$ cat config.mk
export PLATFORM = ihp-sg13g2
export DESIGN_NAME = uart_rx_packer
export DESIGN_NICKNAME = d
export VERILOG_FILES = /design/src/rtl/uart_rx_packer_pkg.sv /design/src/rtl/uart_rx_packer_ram.sv /design/src/rtl/uart_rx_packer.sv
export SDC_FILE = /design/constraint.sdc
export NUM_CORES = 2
export LEC_CHECK = 0
export BUFFER_PORTS_ARGS = -buffer_cell sg13g2_buf_4
export CORE_MARGIN = 35
export CORE_UTILIZATION = 55
export CTS_BUF_LIST = sg13g2_buf_4
export CTS_CLUSTER_DIAMETER = 80
export CTS_CLUSTER_SIZE = 7
export DETAILED_ROUTE_END_ITERATION = 8
export PLACE_DENSITY = 0.71
export SETUP_SLACK_MARGIN = 0.5
export SLEW_MARGIN = 10
export SYNTH_ARGS = -nofsm -noshare
export SYNTH_HDL_FRONTEND = slang
export SYNTH_MEMORY_MAX_BITS = 65536
export SYNTH_SLANG_ARGS = --single-unit
$ cat constraint.sdc
create_clock -name clk_i -period 5.8 [get_ports clk_i]
set_clock_uncertainty 0.15 [all_clocks]
set_input_delay 0.58 -clock clk_i [delete_from_list [all_inputs] [get_ports clk_i]]
set_output_delay 0.58 -clock clk_i [all_outputs]
set_load 0.1 [all_outputs]
$ cat src/rtl/uart_rx_packer_pkg.sv
// Shared defines for the UART receive packer: system counts, default sizing and FSM encoding.
// Also holds the longest message, in bytes, that still fits the 8-bit word count.
package uart_rx_packer_pkg;

  localparam int NUM_SOURCES = 1;
  localparam int NUM_UART    = 1;

  localparam int DEF_IDLE_CYCLES = 4340;
  localparam int DEF_WORD_DEPTH  = 256;
  localparam int DEF_DESC_DEPTH  = 4;

  // 255 words of two bytes each
  localparam int MAX_MSG_BYTES = 510;

  typedef enum logic [1:0] {
    IDLE    = 2'd0,
    COLLECT = 2'd1,
    COMMIT  = 2'd2,
    DROP    = 2'd3
  } pack_state_e;

endpackage

$ cat src/rtl/uart_rx_packer_ram.sv
// Simple dual-port word RAM with registered read.
// A write to the address being read is forwarded, so a word flushed at commit is visible on the next cycle.
module packer_ram #(
  parameter int DEPTH = 256,
  parameter int WIDTH = 16,
  localparam int AW = $clog2(DEPTH)
) (
  input  logic             clk_i,
  input  logic             rst_i,
  input  logic             we_i,
  input  logic [AW-1:0]    waddr_i,
  input  logic [WIDTH-1:0] wdata_i,
  input  logic [AW-1:0]    raddr_i,
  output logic [WIDTH-1:0] rdata_o
);

  logic [WIDTH-1:0] mem_q [DEPTH];
  logic [WIDTH-1:0] rdata_q;

  always_ff @(posedge clk_i) begin
    if (we_i) mem_q[waddr_i] <= wdata_i;
  end

  always_ff @(posedge clk_i) begin
    if (rst_i)                            rdata_q <= '0;
    else if (we_i && waddr_i == raddr_i)  rdata_q <= wdata_i;
    else                                  rdata_q <= mem_q[raddr_i];
  end

  assign rdata_o = rdata_q;

endmodule

$ cat src/rtl/uart_rx_packer.sv
// Packs UART bytes into 16-bit words, frames messages on idle gaps and hands the consumer
// only committed messages through a word RAM plus a register-based descriptor queue.
module uart_rx_packer
  import uart_rx_packer_pkg::*;
#(
  parameter int IDLE_CYCLES = DEF_IDLE_CYCLES,
  parameter int WORD_DEPTH  = DEF_WORD_DEPTH,
  parameter int DESC_DEPTH  = DEF_DESC_DEPTH
) (
  input  logic        clk_i,
  input  logic        rst_i,
  input  logic [7:0]  rx_byte_i,
  input  logic        rx_valid_i,
  input  logic        rd_req_i,
  input  logic        msg_start_i,
  output logic [15:0] fifo_q_o,
  output logic        got_full_msg_o,
  output logic [7:0]  msg_len_o,
  output logic        parity_out_o,
  output logic        overflow_o
);

  localparam int AW = $clog2(WORD_DEPTH);
  localparam int DA = $clog2(DESC_DEPTH);
  localparam int GW = $clog2(IDLE_CYCLES + 1);
  localparam logic [GW-1:0] GAP_LAST = GW'(IDLE_CYCLES - 1);
  localparam logic [8:0]    LAST_BYTE_CNT = 9'(MAX_MSG_BYTES - 1);

  pack_state_e   state_q, state_d;
  logic [7:0]    hi_q, hi_d;
  logic [8:0]    byte_cnt_q, byte_cnt_d;
  logic [GW-1:0] gap_q, gap_d;
  logic [AW:0]   wptr_q, wptr_d;
  logic [AW:0]   cptr_q, cptr_d;
  logic [AW:0]   rptr_q;
  logic          ovf_q, ovf_d;
  logic [DA:0]   dhead_q, dtail_q;
  logic [7:0]    desc_len_q [DESC_DEPTH];
  logic          desc_par_q [DESC_DEPTH];

  logic          ram_we;
  logic [15:0]   ram_wdata;
  logic [AW-1:0] ram_raddr;
  logic [15:0]   ram_q;
  logic          desc_push;

  logic ram_full, desc_full, desc_empty, words_avail, rd_pop, desc_pop;
  logic [7:0] commit_len;

  assign ram_full    = (wptr_q[AW] != rptr_q[AW]) && (wptr_q[AW-1:0] == rptr_q[AW-1:0]);
  assign desc_full   = (dtail_q[DA] != dhead_q[DA]) && (dtail_q[DA-1:0] == dhead_q[DA-1:0]);
  assign desc_empty  = (dtail_q == dhead_q);
  assign words_avail = (cptr_q != rptr_q);
  assign rd_pop      = rd_req_i && words_avail;
  assign desc_pop    = msg_start_i && !desc_empty;
  assign commit_len  = 8'((byte_cnt_q + 9'd1) >> 1);
  assign ram_raddr   = rd_pop ? rptr_q[AW-1:0] + AW'(1) : rptr_q[AW-1:0];

  always_comb begin
    state_d    = state_q;
    hi_d       = hi_q;
    byte_cnt_d = byte_cnt_q;
    gap_d      = gap_q;
    wptr_d     = wptr_q;
    cptr_d     = cptr_q;
    ovf_d      = ovf_q;
    ram_we     = 1'b0;
    ram_wdata  = 16'h0000;
    desc_push  = 1'b0;
    case (state_q)
      IDLE: begin
        if (rx_valid_i) begin
          hi_d       = rx_byte_i;
          byte_cnt_d = 9'd1;
          gap_d      = '0;
          state_d    = COLLECT;
        end
      end
      COLLECT: begin
        if (rx_valid_i) begin
          gap_d      = '0;
          byte_cnt_d = byte_cnt_q + 9'd1;
          if (!byte_cnt_q[0]) begin
            hi_d = rx_byte_i;
          end else if (ram_full) begin
            state_d = DROP;
            wptr_d  = cptr_q;
            ovf_d   = 1'b1;
          end else begin
            ram_we    = 1'b1;
            ram_wdata = {hi_q, rx_byte_i};
            wptr_d    = wptr_q + (AW+1)'(1);
            if (byte_cnt_q == LAST_BYTE_CNT) state_d = COMMIT;
          end
        end else if (gap_q == GAP_LAST) begin
          state_d = COMMIT;
        end else begin
          gap_d = gap_q + GW'(1);
        end
      end
      COMMIT: begin
        // A flush that cannot fit is treated like a full descriptor queue
        if (desc_full || (byte_cnt_q[0] && ram_full)) begin
          state_d = DROP;
          wptr_d  = cptr_q;
          ovf_d   = 1'b1;
          gap_d   = '0;
        end else begin
          desc_push = 1'b1;
          if (byte_cnt_q[0]) begin
            ram_we    = 1'b1;
            ram_wdata = {hi_q, 8'h00};
            wptr_d    = wptr_q + (AW+1)'(1);
          end
          cptr_d  = wptr_d;
          state_d = IDLE;
          if (rx_valid_i) begin
            hi_d       = rx_byte_i;
            byte_cnt_d = 9'd1;
            gap_d      = '0;
            state_d    = COLLECT;
          end
        end
      end
      DROP: begin
        if (rx_valid_i)              gap_d   = '0;
        else if (gap_q == GAP_LAST)  state_d = IDLE;
        else                         gap_d   = gap_q + GW'(1);
      end
      default: state_d = IDLE;
    endcase
  end

  always_ff @(posedge clk_i) begin
    if (rst_i) begin
      state_q    <= IDLE;
      hi_q       <= '0;
      byte_cnt_q <= '0;
      gap_q      <= '0;
      wptr_q     <= '0;
      cptr_q     <= '0;
      rptr_q     <= '0;
      ovf_q      <= 1'b0;
      dhead_q    <= '0;
      dtail_q    <= '0;
    end else begin
      state_q    <= state_d;
      hi_q       <= hi_d;
      byte_cnt_q <= byte_cnt_d;
      gap_q      <= gap_d;
      wptr_q     <= wptr_d;
      cptr_q     <= cptr_d;
      ovf_q      <= ovf_d;
      if (rd_pop)    rptr_q  <= rptr_q + (AW+1)'(1);
      if (desc_push) dtail_q <= dtail_q + (DA+1)'(1);
      if (desc_pop)  dhead_q <= dhead_q + (DA+1)'(1);
    end
  end

  // Descriptor payload needs no reset; the head/tail pointers decide what is valid
  always_ff @(posedge clk_i) begin
    if (desc_push) begin
      desc_len_q[dtail_q[DA-1:0]] <= commit_len;
      desc_par_q[dtail_q[DA-1:0]] <= byte_cnt_q[0];
    end
  end

  packer_ram #(.DEPTH(WORD_DEPTH), .WIDTH(16)) u_ram (
    .clk_i   (clk_i),
    .rst_i   (rst_i),
    .we_i    (ram_we),
    .waddr_i (wptr_q[AW-1:0]),
    .wdata_i (ram_wdata),
    .raddr_i (ram_raddr),
    .rdata_o (ram_q)
  );

  assign fifo_q_o       = words_avail ? ram_q : 16'h0000;
  assign got_full_msg_o = !desc_empty;
  assign msg_len_o      = desc_empty ? 8'h00 : desc_len_q[dhead_q[DA-1:0]];
  assign parity_out_o   = desc_empty ? 1'b0 : desc_par_q[dhead_q[DA-1:0]];
  assign overflow_o     = ovf_q;

endmodule
==> summary.txt <==
outcome -> complete, but fails checks
failing checks -> max-fanout violations
Core ar. -> 0.6886 sq mm
largest net degree at the start of global routing -> 17
main flop type after synthesis -> dfrbpq_1
routed len/inst -> 50.47 microns
WS Path Type -> reg -> reg
Mapped Cells -> 15750
Port Buffers -> 39
Power Dens Cells -> 159.6 mW/mm^2
CTS tree -> done
synthesized area -> 0.3808 sq mm
R2R Setup Slk -> 650 ps
sequential-to-total area share from yosys stat -> 0.5424
Root Driver -> buf_4
Hold Path Class -> reg -> reg
synth top area cells -> dfrbpq_1, mux2_1, mux4_1
hold path depth -> 2
commonest cells in the netlist -> mux2_1, dfrbpq_1, buf_1, nor2_1, mux4_1
P&R area growth vs syn -> 9.657%
TAP cells -> 0
Max Cap Viol -> 0
placed cells -> 20320
Die ar. -> 0.8137 sq mm
clock slew seen by the registers of the worst setup and hold paths -> 60 ps
Die Y -> 902.1 microns
Slew HR -> 0.5186
Core Rows -> 219
setup TNS -> 0 ps
GR Overflow Total -> 0
initial antenna violation count -> 23
via count -> 146200
gr usage total -> 0.1623
Worst setup startpoint -> rptr_q[2]
worst path arrival time -> 5790 ps
TritonRoute pass-1 iters -> 8
first-pass GRT wire length -> 1430 mm
highest clock rate -> 194.3 MHz
Die Span X -> 902.1 microns
initial DRC count -> 13680
Final ANT Viol Nets -> 0
Slew Viols, Final -> 0
Via density -> 6.887
Crit. End Element -> flop
I/O pin cnt -> 40
crit start category -> flop
GP Congestion -> 0.6818
Final Util -> 0.6064
Worst Hold Launch -> desc_len_q[3][5]
CTS max path bufs -> 5
endpoints failing setup -> 0
fin cells -> 21230
Layout Nets -> 21170
Hold EP -> desc_len_q[3][5]
total CTS buffers -> 803
Starting Density -> 0.5530
RSZ-0062 raised after global routing -> false
Worst R2R Start -> rptr_q[2]
Slew @ Worst Pin -> 1207 ps
clock latency on the worst-skew pair -> 980 ps
Fill cells -> 33150
r2r worst-path depth -> 21
Residual DRC -> 0
clk sink count -> 4216
fin crit period -> 5148 ps
DP HPWL -> 841.5 mm
worst path required time -> 6440 ps
crit path max fanout -> 8
max-fanout violation count -> 5
top-count cell post-synth -> mux2_1
register bit total from synthesis -> 4216
top-area cell type share of the netlist area -> 0.5424
Pleak -> 19120 nW
Peak supply drop -> 10.22 mV
final period utilization -> 0.8875
final hold viol count -> 0
Synth area leader -> dfrbpq_1
Post-Syn Area per Cell -> 24.18 sq um
H-Tree Depth -> 7
R2R Path End -> u_ram.rdata_o[0]
share of layout cells above drive strength 1 -> 0.05961
routed wire length -> 1072 mm
vias in the first global route -> 145600
Synthesis Warnings -> 1
Synth cell types -> 41
==> worst max path at each step <==
stage | slack (ps) | end | depth (start not counted)
2_1_floorplan | 3210 | u_ram.rdata_o[0] | 16
3_3_place_gp | 320 | u_ram.rdata_o[0] | 17
3_5_place_dp | 220 | u_ram.rdata_o[0] | 17
4_1_cts | 560 | u_ram.rdata_o[0] | 15
5_1_grt | 650 | u_ram.rdata_o[0] | 20
6_report | 650 | u_ram.rdata_o[0] | 21
==> timing repair <==
item	4_1_cts	5_1_grt
endpoints found under the setup margin	1	1
hold endpoints to repair	79	2
setup buffers	3	4
hold buffers	21	2
pin swaps	1	2
resized for setup	0	3
==> layer usage <==
| layer | global-route usage | vias to the layer above | share of wire | routed length [microns] |
|---|---|---|---|---|
| Metal1 | - | 67380 | - | - |
| Metal2 | 0.3332 | 69590 | 0.42 | 448500 |
| Metal3 | 0.2729 | 7955 | 0.45 | 485600 |
| Metal4 | 0.03403 | 1273 | 0.097 | 103500 |
| Metal5 | 0.01484 | - | 0.032 | 34030 |
==> cell type report <==
type | count | area, sq um | share of cell area
multi-input combinational | 9418 | 148400 | 0.3555
sequential | 4216 | 206500 | 0.4946
inverter | 65 | 357.4 | 0.0008560
tie | 4216 | 30600 | 0.07328
antenna | 27 | 147.0 | 0.0003520
timing repair buffer | 2438 | 19230 | 0.04606
clock inverter | 13 | 97.98 | 0.0002346
clock buffer | 837 | 12150 | 0.02910
==> flip-flops by register name, indices dropped and copies added, names as in the netlist, named ones only <==
signal,cells
gap_q,13
overflow_o,1
state_q,2
byte_cnt_q,9
u_ram.mem_q,4096
dtail_q,3
hi_q,8
dhead_q,3
u_ram.rdata_o,16
wptr_q,9
desc_len_q,32
cptr_q,9
rptr_q,9
desc_par_q,4
==> power by group <==
part	internal (mW)	switching, mW
clock network	5.34	7.08
logic	5.96	8.88
registers	39.3	0.115
==> stage by stage <==
stage	setup slack [ps]	power, mW	hold WS, ps	instance area, sq um
finish	652.4	66.64	137.6	417600
global route	651.4	67.65	42.81	417400
CTS	557.0	65.80	79.59	417300
detailed placement	223.7	54.18	125.6	404700
global placement	320.6	54.15	120.8	404700
floorplan	3207	50.79	112.2	411400
==> cells by family (layout without fill, tap and decap cells) <==
kind of cell	Yosys count	count (layout)	synth area share
and+or+nand+nor	2581	2581	0.05826
xor gates and xnor gates	53	53	0.002020
AOI/OAI and AO/OA	1446	1446	0.04072
other	1	4243	0.00001906
DFF	4216	4216	0.5424
buffers and inverters	2114	3353	0.06778
muxes	5338	5338	0.2888
==> critical path, cell delays in order, from the launching register on <==
cell and delay, ps:
dfrbpq_1 270, buf_1 210, buf_1 270, inv_1 100, buf_1 300, nor2_1 120
a221oi_1 150, buf_2 190, buf_4 160, buf_2 210, buf_4 180, buf_4 140
buf_1 270, buf_1 290, mux2_1 210, a22oi_1 120, nand2b_1 120, nand3_1 260
nand3_1 310, nand4_1 480, a221oi_1 320, a221oi_1 140
==> cell usage in the layout (no fill, tap or decap), types with 30 or more instances in the layout <==
cell	synthesis	routed
a221oi_1	273	273
mux2_1	4681	4681
buf_4	400	938
nand2b_1	99	99
a21oi_1	297	297
a22oi_1	349	349
dfrbpq_1	4216	4215
and2_1	143	142
or4_1	33	33
nand3_1	278	278
and3_1	30	30
xnor2_1	35	35
buf_1	829	2048
nor2_1	738	738
tiehi	1	4216
inv_1	63	69
nor4_1	107	107
nand2_1	644	643
nor2b_1	34	34
nand4_1	114	114
a21o_1	76	76
nor3_1	175	175
o21ai_1	450	450
mux4_1	657	657
or2_1	62	62
buf_2	515	258
Power figures use the tool's default switching activity.
